===== src/rtl/prod_pkg.sv =====
// Shared types and widths for the product accumulator.
package prod_pkg;

  localparam int unsigned SUM_W  = 12;
  localparam int unsigned CNT_W  = 5;
  localparam int unsigned PROD_W = 8;

  typedef enum logic [1:0] {
    IDLE  = 2'd0,
    ACCUM = 2'd1,
    HOLD  = 2'd2
  } state_t;

  typedef struct packed {
    logic [SUM_W-1:0] sum;
    logic [CNT_W-1:0] count;
  } acc_t;

endpackage


===== src/rtl/prod_accum.sv =====
// Accumulates a group of 8-bit products into a 12-bit sum and holds the
// result with a valid/ready handshake until downstream takes it.
module prod_accum
  import prod_pkg::*;
#(
  parameter int unsigned MAX_TERMS = 16
) (
  input  logic              clk,
  input  logic              rst,
  input  logic              clr,
  input  logic              in_valid,
  output logic              in_ready,
  input  logic [PROD_W-1:0] in_prod,
  input  logic              in_last,
  output logic              out_valid,
  input  logic              out_ready,
  output logic [SUM_W-1:0]  out_sum,
  output logic [CNT_W-1:0]  out_count
);

  state_t state_q, state_d;
  acc_t   acc_q, acc_d;
  logic   in_ready_d;
  logic   out_valid_d;
  logic   accept;

  // State, accumulator and handshake flags
  always_ff @(posedge clk or posedge rst) begin
    if (rst) begin
      state_q   <= IDLE;
      acc_q     <= '0;
      in_ready  <= 1'b0;
      out_valid <= 1'b0;
    end else begin
      state_q   <= state_d;
      acc_q     <= acc_d;
      in_ready  <= in_ready_d;
      out_valid <= out_valid_d;
    end
  end

  assign accept = in_valid && in_ready;

  // Next-state and accumulator update; clr overrides everything
  always_comb begin
    state_d = state_q;
    acc_d   = acc_q;
    unique case (state_q)
      IDLE: begin
        if (accept) begin
          acc_d.sum   = SUM_W'(in_prod);
          acc_d.count = CNT_W'(1);
          state_d     = (in_last || (acc_d.count == CNT_W'(MAX_TERMS))) ? HOLD : ACCUM;
        end
      end
      ACCUM: begin
        if (accept) begin
          acc_d.sum   = acc_q.sum + SUM_W'(in_prod);
          acc_d.count = acc_q.count + CNT_W'(1);
          if (in_last || (acc_d.count == CNT_W'(MAX_TERMS))) begin
            state_d = HOLD;
          end
        end
      end
      HOLD: begin
        if (out_ready) begin
          state_d = IDLE;
          acc_d   = '0;
        end
      end
      default: begin
        state_d = IDLE;
        acc_d   = '0;
      end
    endcase
    if (clr) begin
      state_d = IDLE;
      acc_d   = '0;
    end
    in_ready_d  = (state_d != HOLD);
    out_valid_d = (state_d == HOLD);
  end

  assign out_sum   = acc_q.sum;
  assign out_count = acc_q.count;

endmodule


===== config.mk =====
export PLATFORM = ihp-sg13g2
export DESIGN_NAME = prod_accum
export DESIGN_NICKNAME = d
export VERILOG_FILES = /design/src/rtl/prod_pkg.sv /design/src/rtl/prod_accum.sv
export SDC_FILE = /design/constraint.sdc
export NUM_CORES = 1
export LEC_CHECK = 0
export BUFFER_PORTS_ARGS = -buffer_cell sg13g2_buf_2
export CORE_UTILIZATION = 60
export DETAILED_ROUTE_END_ITERATION = 10
export PLACE_DENSITY = 0.92
export SYNTH_ARGS = -nofsm -noshare
export SYNTH_HDL_FRONTEND = slang
export SYNTH_SLANG_ARGS = --single-unit

===== constraint.sdc =====
create_clock -name clk -period 2 [get_ports clk]
set_input_delay 0.2 -clock clk [delete_from_list [all_inputs] [get_ports clk]]
set_output_delay 0.2 -clock clk [all_outputs]
set_load 0.01 [all_outputs]

==> results of run 1 <==
[worst register-to-register path, stage delays in order, from the launching register on]
cell	delay [ns]
dfrbpq_1	0.24
buf_1	0.14
o21ai_1	0.09
a21oi_2	0.17
nand4_1	0.14
o21ai_1	0.18
o21ai_1	0.15
or3_2	0.19
o21ai_1	0.04
[through the flow]
step	power, mW	utilization
6_report	0.9712	0.7306
5_1_grt	1.018	0.7306
4_1_cts	0.9710	0.7306
3_5_place_dp	0.8410	0.7203
3_3_place_gp	0.8339	0.7203
2_1_floorplan	0.7691	-
[layer usage]
| metal | share of wire | global-route usage | up-vias |
|---|---|---|---|
| Metal1 | - | - | 881 |
| Metal4 | 0.025 | 0.002689 | 0 |
| Metal2 | 0.57 | 0.2187 | 764 |
| Metal3 | 0.41 | 0.1059 | 40 |
| Metal5 | 0 | 0 | - |
[sequential cells by signal, summed over array words and instances, names as in the netlist]
name,count
in_ready,1
out_count,5
out_sum,12
out_valid,1
state_q,1
[cells by family after synthesis]
logic type	after synthesis	share of synthesized area
mux	4	0.02518
compound gates	72	0.2567
flops	20	0.3399
buf+inv	23	0.06735
simple gates	99	0.3109
[layout by cell type (no fill, tap or decap), types with 10 or more instances in the layout]
cell / n
a21oi_1: 17
o21ai_1: 31
nand2_1: 22
buf_1: 15
inv_1: 13
nor2_1: 17
dfrbpq_1: 20
nand3_1: 10
nor3_1: 10
buf_2: 37
[area by class of cell]
type                    instances  share of cell area
repair buffers                 47              0.1239
multi-input cells             175              0.5304
flip-flops and latches         20              0.3041
inverters                      14             0.02759
clock buffers                   5             0.01408
[final timing paths]
| path | to | slack (ns) |
|---|---|---|
| max in group asynchronous | out_valid$_DFF_PP0_ | 1.37 |
| worst max register to register | out_sum[9]$_DFFE_PP0P_ | 0.53 |
| worst min register to register | out_sum[11]$_DFFE_PP0P_ | 0.33 |
| min in group asynchronous | out_sum[7]$_DFFE_PP0P_ | 0.35 |
| worst max-delay path | out_sum[9]$_DFFE_PP0P_ | 0.53 |
| worst min-delay path | out_valid$_DFF_PP0_ | 0.18 |
[where the power goes]
group	internal, mW	switching [mW]
Combinational	0.0987	0.140
Sequential	0.571	0.0251
Clock	0.0499	0.0863
Total	0.720	0.251
==> results by group, run 1 <==
Power
  • Leakage power: 89.15 nW
  • P per Cell Area: 301.4 mW/mm²
  • Max VDD drop: 2.561 mV

Floorplanning
  • Starting Density: 0.6536
  • Die Span X: 104.3 µm
  • Std cell rows: 17
  • I/O Pins: 33
  • Total core area: 0.004411 mm²
  • Die ar.: 0.01088 mm²
  • Die height: 104.3 µm
  • TAP cells: 0

Worst setup path
  • Slowest cell delay on critical path: 0.24 ns
  • Cell mode on critical path: o21ai_1
  • CP Class: register to register
  • Worst setup EP type: register
  • Arrival @ worst endpoint: 1.53 ns
  • Path depth of the worst reg2reg path: 8
  • Worst Setup SP: out_sum[3]$_DFFE_PP0P_
  • Type of origin of the critical path: register
  • Critical Path Stages: 8
  • Worst Path Buf+Inv: 1
  • Critical path's slowest cell: dfrbpq_1
  • Crit path cell chain: buf_1 > o21ai_1 > a21oi_2 > nand4_1 > o21ai_1 > o21ai_1 > or3_2 > o21ai_1
  • Worst-path maximum fanout: 8
  • Reg2reg start: out_sum[3]$_DFFE_PP0P_
  • CP top delay family: compound AO/OA/AOI/OAI gates
  • Critical Path RT: 2.06 ns

Cells and area
  • Syn-to-layout area delta: 11.77%
  • Non-Filler Instances: 261
  • Final Cell Area: 0.003222 mm²
  • FF+latch area: 979.8 µm²
  • Multi-input combinational cell area: 0.001709 mm²
  • Filler cell count: 229
  • Fraction of layout cells with a size suffix above 1: 0.1801
  • Inserted Diodes: 0
  • Fin nets: 277

Timing
  • Final hold viol count: 0
  • Min Tclk post-route: 1.474 ns
  • Final worst setup slack: 0.5260 ns
  • Crit share post-route: 0.7370
  • Setup-failing EPs final: 0
  • Setup TNS: 0 ns
  • Slew headroom: 0.8839
  • Hold slack: 0.1752 ns
  • RSZ-0062 raised after global routing: false
  • Clock skew: 0.01525 ns
  • Max-fanout violation count: 0
  • Measured slew at the worst slew-check pin: 0.2912 ns
  • Slew Viols, Final: 0
  • Fmax: 678.4 MHz

Clocking
  • Clk root buf: buf_2
  • Hold buffer count at cts: 0
  • Worst-Skew Late Latency: 0.20 ns
  • Post-CTS Resized: 0
  • # Post-CTS Setup Buffers: 0
  • Max Root-Sink Buffers: 2
  • CTS H-tree lvls: 2
  • CTS clk-pin slew, worst paths: 0.07 ns
  • CTS tree: built
  • CTS Buf Count: 5
  • Sink Count: 20

Logic synthesis
  • Avg Inst Size Synth: 13.23 µm²
  • Syn Nets: 232
  • Ys flop type: dfrbpq_1
  • Top-count cell post-synth: o21ai_1
  • Register area share after synthesis: 0.3399
  • Ranking of synthesized cells by area: dfrbpq_1, o21ai_1, nand2_1
  • Top post-synthesis cells by count: o21ai_1, nand2_1, dfrbpq_1
  • Post-synth top area cell: dfrbpq_1
  • Ys Warns: 1
  • Register bit count reported by yosys: 20
  • Cell Area, Synth: 0.002883 mm²
  • Yosys cell types: 33
  • Cells after synthesis: 218
  • Top cell type's share of synthesized area: 0.3399

Placed design
  • Cell Area, Placed: 0.003177 mm²
  • Placed cells: 256
  • IO Port Bufs: 32
  • DP HPWL: 4578 µm
  • RePlAce Congestion: 0.4833
  • Pre-CTS WS: 0.5781 ns

Worst hold path
  • Hold crit path type: primary input to register
  • Cells on Worst Hold Path: 2
  • HP Start: clr

Route
  • Post-detailed-route count of antenna-violating nets: 0
  • Residual DRC: 0
  • Metal3 wire length: 2353 µm
  • Metal2 Routed Length: 3305 µm
  • Drt total wl: 5806 µm
  • Via count: 1685
  • First-pass DRT Iterations: 4
  • DR WL/cell: 22.25 µm
  • Drt via density: 6.456
  • 1st-iter DRT viols: 194
  • Metal4 WL: 148 µm

GRT
  • Initial antenna violation count: 0
  • First-pass GRT wire length: 9792 µm
  • Vias in the first global route: 1646
  • Largest net degree at the start of global routing: 9
  • Total grt overflow: 0
  • GR Util All Layers: 0.07802

Run status
  • Status: completed

Flow run
  • Number of max-cap violations: 0
(Power assumes the default switching activity.)
==> run 2, diff against run 1 <==
- CORE_UTILIZATION: 60 -> 51
- PLACE_DENSITY: 0.92 -> 0.83
- clock period: 2 -> 1.3 ns (I/O delays scaled with it)
==> run 2 against run 1 <==
- global-route usage fell by 0.76 points
- critical endpoint is now out_sum[10]$_DFFE_PP0P_
- register-to-register slack worse by 0.49 ns
- non-clock buffer count grew 20
- critical path type unchanged
- design area increased by 5.6%
- total power grew 66%
- flip-flop and latch count unchanged
- largest power group unchanged
- count of clock-buffer cells in the layout did not move
- clock skew shrank 0.0032 ns
- via count up 4.7%
==> results by group, run 2 (same netlist as run 1, synthesis figures left out) <==
Timing
  • Fmax: 788.8 MHz (+16%)
  • Min Tclk post-route: 1.268 ns (-0.2063 ns)
  • Setup-failing EPs final: 0 (unchanged)
  • Max-fanout violation count: 0 (unchanged)
  • Slew headroom: 0.9024 (+0.01857)
  • Crit share post-route: 0.9751 (+0.2381)
  • Setup TNS: 0 ns (unchanged)
  • Measured slew at the worst slew-check pin: 0.2447 ns (-0.04657 ns)
  • Slew Viols, Final: 0 (unchanged)
  • Hold slack: 0.1192 ns (-0.05594 ns)
  • Clock skew: 0.01200 ns (-0.003245 ns)
  • RSZ-0062 raised after global routing: true
  • Final hold viol count: 0 (unchanged)

GRT
  • Largest net degree at the start of global routing: 9 (unchanged)
  • Initial antenna violation count: 0 (unchanged)
  • First-pass GRT wire length: 9792 µm (unchanged)
  • GR Util All Layers: 0.07042 (-0.007603)
  • Vias in the first global route: 1645 (-0.061%)
  • Total grt overflow: 0 (unchanged)

Placed design
  • DP HPWL: 4677 µm (+2.2%)
  • Cell Area, Placed: 0.003259 mm² (+2.6%)
  • IO Port Bufs: 32 (unchanged)
  • RePlAce Congestion: 0.4668 (-3.4%)

Worst setup path
  • Type of origin of the critical path: register
  • Critical Path RT: 1.35 ns (-0.71 ns)
  • Arrival @ worst endpoint: 1.32 ns (-0.21 ns)
  • Worst-path maximum fanout: 5 (-3)
  • Worst setup EP type: register
  • CP Class: register to register

Cells and area
  • Final Cell Area: 0.003402 mm² (+5.6%)
  • Max FFs per register: 12 (unchanged)
  • Commonest cells after routing, fill and taps aside: buf_1, buf_2, o21ai_1, nand2_1
  • Final Util: 0.6326 (-0.09797)
  • Fin nets: 297 (+7.2%)
  • Syn-to-layout area delta: 18.00%
  • Inserted Diodes: 0 (unchanged)
  • Fraction of layout cells with a size suffix above 1: 0.1815 (+0.001418)
  • Commonest non-fill, non-tap cell in the layout: buf_1

Floorplanning
  • Total core area: 0.005378 mm² (+22%)
  • Starting Density: 0.5361 (-0.1175)
  • I/O Pins: 33 (unchanged)
  • Die height: 110.2 µm (+5.6%)
  • Die ar.: 0.01214 mm² (+12%)
  • Die Span X: 110.2 µm (+5.6%)
  • Std cell rows: 19 (+2)
  • TAP cells: 0 (unchanged)

Route
  • Metal3 wire length: 2641 µm (+12%)
  • Drt total wl: 6101 µm (+5.1%)
  • Drt via density: 6.281 (-2.7%)
  • Via count: 1765 (+4.7%)
  • Metal2 Routed Length: 3159 µm (-4.4%)
  • Metal4 WL: 300 µm (+100%)
  • 1st-iter DRT viols: 110 (-43%)
  • Residual DRC: 0 (unchanged)
  • First-pass DRT Iterations: 4 (unchanged)
  • DR WL/cell: 21.71 µm (-2.4%)
  • Post-detailed-route count of antenna-violating nets: 0 (unchanged)

Run status
  • Status: completed

Clocking
  • Max Root-Sink Buffers: 2 (unchanged)
  • Clk root buf: buf_4
  • CTS clk-pin slew, worst paths: 0.04 ns (-0.03 ns)
  • CTS H-tree lvls: 2 (unchanged)
  • CTS tree: built
  • CTS Buf Count: 5 (unchanged)
  • Sink Count: 20 (unchanged)
  • Worst-Skew Late Latency: 0.20 ns (about the same)

Power
  • Final Power: 1.609 mW (+66%)
  • P per Cell Area: 473.0 mW/mm² (+57%)
  • Leakage power: 134.8 nW (+51%)
  • Max VDD drop: 2.603 mV (+1.7%)

Worst hold path
  • Hold crit path type: primary input to register

Flow run
  • Number of max-cap violations: 0 (unchanged)
-- run 2: cell types whose count changed in the layout (fill, tap and decap cells not counted), sizes merged --
cell,change
buf,+20
-- run 2: through the flow --
step,setup slack (ns),std cells
finish,0.03233,281
global route,-0.05062,281
CTS,0.009424,273
detailed placement,-0.005848,267
global placement,0.05325,267
floorplan,0.05851,218
-- run 2: layer usage --
metal	share of wire	vias to the layer above	track usage
Metal1	-	923	-
Metal2	0.52	778	0.1853
Metal3	0.43	64	0.1067
Metal4	0.049	0	0
Metal5	0	-	0
-- run 2: worst paths after layout --
check / start / end / slack [ns] / cells after the start
max in group asynchronous: rst / out_count[1]$_DFFE_PP0P_ / 0.71 / 3
min reg2reg: out_count[3]$_DFFE_PP0P_ / out_count[3]$_DFFE_PP0P_ / 0.32 / 1
min: clr / out_count[0]$_DFFE_PP0P_ / 0.12 / 2
max reg2reg: out_sum[0]$_DFFE_PP0P_ / out_sum[10]$_DFFE_PP0P_ / 0.03 / 7
min in group asynchronous: rst / out_sum[7]$_DFFE_PP0P_ / 0.27 / 2
max: out_sum[0]$_DFFE_PP0P_ / out_sum[10]$_DFFE_PP0P_ / 0.03 / 7
-- run 2: cell type report --
class / instances / area [µm²]
Timing Repair Buffer: 67 / 546.1
Sequential cell: 20 / 985.2
Multi-Input combinational cell: 175 / 1709
Clock buffer: 5 / 72.58
Fill cell: 314 / 1976
Inverter: 14 / 88.91
-- run 2: timing repair --
action | 4_1_cts | 5_1_grt
resized for setup | 0 | 3
pin swaps | 1 | 10
endpoints found under the setup margin | 2 | 9
setup buffers | 1 | 8
hold buffers | 0 | 0
-- run 2: report_power, final --
group	internal, mW	switching, mW	total (mW)
sequential	0.886	0.0328	0.919
combinational	0.171	0.230	0.402
clock	0.142	0.147	0.289
total	1.20	0.410	1.61
-- run 2: critical path, cell delays in order, from the launching register on --
cell,delay (ns)
dfrbpq_2,0.21
a21o_1,0.13
a21o_2,0.14
a21o_1,0.11
and4_2,0.18
o21ai_1,0.12
or4_1,0.19
o21ai_1,0.05
==> run 3, diff against run 2 <==
- GPL_TIMING_DRIVEN: default -> 0
- RECOVER_POWER: default -> 50
==> run 3 against run 2 <==
- combinational power grew 30%
- via count increased by 8.9%
- count of clock-buffer cells in the layout unchanged
- die area stayed put
- the run now ends with setup timing unresolved
- clock skew is 0.0053 ns lower
- critical path depth up 2
- design area grew 11%
- clock power about the same
- largest cell class unchanged
- critical endpoint is now out_sum[6]$_DFFE_PP0P_
- total power grew 7.5%
==> results by group, run 3 (same netlist as run 1, synthesis figures left out) <==
Run status
  • Status: finished with violations
  • Failing checks: setup timing

GRT
  • Vias in the first global route: 1828 (+11%)
  • First-pass GRT wire length: 11330 µm (+16%)
  • Largest net degree at the start of global routing: 9 (unchanged)
  • Initial antenna violation count: 0 (unchanged)
  • GR Util All Layers: 0.08263 (+0.01222)
  • Total grt overflow: 0 (unchanged)

Worst hold path
  • Hold crit path type: primary input to register

Floorplanning
  • Std cell rows: 19 (unchanged)
  • TAP cells: 0 (unchanged)
  • Die Span X: 110.2 µm (unchanged)
  • Die ar.: 0.01214 mm² (unchanged)
  • Starting Density: 0.5361 (unchanged)
  • I/O Pins: 33 (unchanged)
  • Total core area: 0.005378 mm² (unchanged)
  • Die height: 110.2 µm (unchanged)

Route
  • Drt total wl: 7131 µm (+17%)
  • 1st-iter DRT viols: 176 (+60%)
  • Drt via density: 6.493 (+3.4%)
  • DR WL/cell: 24.09 µm (+11%)
  • First-pass DRT Iterations: 4 (unchanged)
  • Residual DRC: 0 (unchanged)
  • Via count: 1922 (+8.9%)
  • Post-detailed-route count of antenna-violating nets: 0 (unchanged)

Timing
  • Setup TNS: -0.2875 ns (-0.2875 ns)
  • Hold slack: 0.1011 ns (-0.01812 ns)
  • Clock skew: 0.006744 ns (-0.005259 ns)
  • Setup-failing EPs final: 5 (+5)
  • Measured slew at the worst slew-check pin: 0.3551 ns (+0.1105 ns)
  • Fmax: 720.1 MHz (-8.7%)
  • Final hold viol count: 0 (unchanged)
  • Max-fanout violation count: 0 (unchanged)
  • RSZ-0062 raised after global routing: true
  • Min Tclk post-route: 1.389 ns (+0.1209 ns)
  • Crit share post-route: 1.068 (+0.09303)
  • Slew Viols, Final: 0 (unchanged)
  • Slew headroom: 0.8584 (-0.04406)
  • Final worst setup slack: -0.08860 ns (-0.1209 ns)

Worst setup path
  • Type of origin of the critical path: register
  • Worst-path maximum fanout: 6 (+1)
  • Slowest cell delay on critical path: 0.20 ns (about the same)
  • Worst setup EP type: register
  • Critical Path RT: 1.36 ns (about the same)
  • Worst Path Buf+Inv: 2 (+2)
  • CP top delay family: compound AO/OA/AOI/OAI gates
  • Critical path's slowest cell: dfrbpq_2
  • Cell mode on critical path: o21ai_1
  • Crit path cell chain: buf_8 > a22oi_1 > buf_2 > nand2_2 > a21o_1 > and3_1 > o21ai_1 > mux2_1 > o21ai_1
  • CP Class: register to register
  • Arrival @ worst endpoint: 1.45 ns (+0.13 ns)

Power
  • Net Sw Power: 0.4488 mW (+9.4%)
  • Leakage power: 129.9 nW (-3.6%)
  • Max VDD drop: 5.618 mV (+120%)
  • P per Cell Area: 459.2 mW/mm² (-2.9%)
  • Switching Share: 0.2595 (+0.004594)
  • Gate power share: 0.302 (+0.052)
  • Internal power: 1.281 mW (+6.8%)
  • Reg power frac: 0.532 (-0.039)
  • Final Power: 1.730 mW (+7.5%)
  • Clock Power Share: 0.166 (-0.013)

Clocking
  • Sink Count: 20 (unchanged)
  • Max Root-Sink Buffers: 2 (unchanged)
  • CTS clk-pin slew, worst paths: 0.04 ns (about the same)
  • Worst-Skew Late Latency: 0.19 ns (about the same)
  • CTS Buf Count: 5 (unchanged)
  • Clk root buf: buf_4
  • Hold buffer count at cts: 0 (unchanged)
  • CTS tree: built
  • CTS H-tree lvls: 2 (unchanged)

Cells and area
  • Commonest non-fill, non-tap cell in the layout: buf_2
  • Commonest cells after routing, fill and taps aside: buf_2, buf_1, o21ai_1, nand2_1, a21oi_1
  • Final Util: 0.7004 (+0.06781)
  • Inserted Diodes: 0 (unchanged)
  • Fraction of layout cells with a size suffix above 1: 0.2601 (+0.07864)
  • Fin nets: 312 (+5.1%)
  • Non-Filler Instances: 296 (+5.3%)
  • Max FFs per register: 12 (unchanged)
  • Syn-to-layout area delta: 30.65%
  • Final Cell Area: 0.003767 mm² (+11%)

Flow run
  • Number of max-cap violations: 0 (unchanged)

Placed design
  • DP HPWL: 4737 µm (+1.3%)
  • Pre-CTS WS: -0.6404 ns (-0.6346 ns)
  • IO Port Bufs: 31 (-3.1%)
  • Placed cells: 264 (-1.1%)
  • Cell Area, Placed: 0.003273 mm² (+0.45%)
  • RePlAce Congestion: 0.4668 (unchanged)
==> run 3: cell count changes in the layout (fill, tap and decap cells not counted), moves of 2 or more <==
cell      change
buf_2         +3
nor3_1        -3
dfrbpq_1      -2
dfrbpq_2      +2
nand2_2       +4
nand2_1       -4
buf_4         +3
nor3_2        +3
buf_8         +9
==> run 3: worst register-to-register path, stage delays in order (launching register included) <==
cell	delay [ns]
dfrbpq_2	0.20
buf_8	0.08
a22oi_1	0.11
buf_2	0.12
nand2_2	0.07
a21o_1	0.15
and3_1	0.10
o21ai_1	0.14
mux2_1	0.19
o21ai_1	0.10
==> run 3: metal layers <==
metal | track usage | wire length, µm | up-vias
Metal5 | 0 | 0 | -
Metal4 | 0.006334 | 593 | 0
Metal3 | 0.1176 | 2928 | 116
Metal2 | 0.2213 | 3609 | 851
Metal1 | - | - | 955
==> run 3: timing repair <==
item | in CTS | in global routing
setup endpoints to repair | 16 | 15
setup buffers | 24 | 11
pin swaps | 14 | 18
cloned | 0 | 0
resized for setup | 28 | 17
==> run 3: final timing paths <==
kind                                           from                       end  slack, ns  depth (start not counted)
min                                             clr       out_valid$_DFF_PP0_       0.10                          2
min in group asynchronous                       rst      state_q[0]$_DFF_PP0_       0.32                          3
max                          out_sum[3]$_DFFE_PP0P_    out_sum[6]$_DFFE_PP0P_      -0.09                          9
max reg2reg                  out_sum[3]$_DFFE_PP0P_    out_sum[6]$_DFFE_PP0P_      -0.09                          9
min reg2reg                out_count[3]$_DFFE_PP0P_  out_count[3]$_DFFE_PP0P_       0.31                          1
max in group asynchronous                       rst    out_sum[7]$_DFFE_PP0P_       0.64                          4
==> run 3: power by group through the flow <==
stage | registers, mW | logic [mW] | clock network (mW)
detailed placement | 0.921 | 0.395 | 0
global placement | 0.929 | 0.359 | 0
finish | 0.921 | 0.522 | 0.287
global route | 0.926 | 0.569 | 0.326
CTS | 0.917 | 0.477 | 0.292
floorplan | 0.931 | 0.253 | 0
==> run 3: layout make-up <==
cell class | count | area [µm²]
clock buffers | 5 | 72.58
inverters | 14 | 88.91
plain buffers | 7 | 107.1
flip-flops and latches | 20 | 988.8
fillers | 248 | 1611
repair buffers | 75 | 760.2
multi-input cells | 175 | 1749
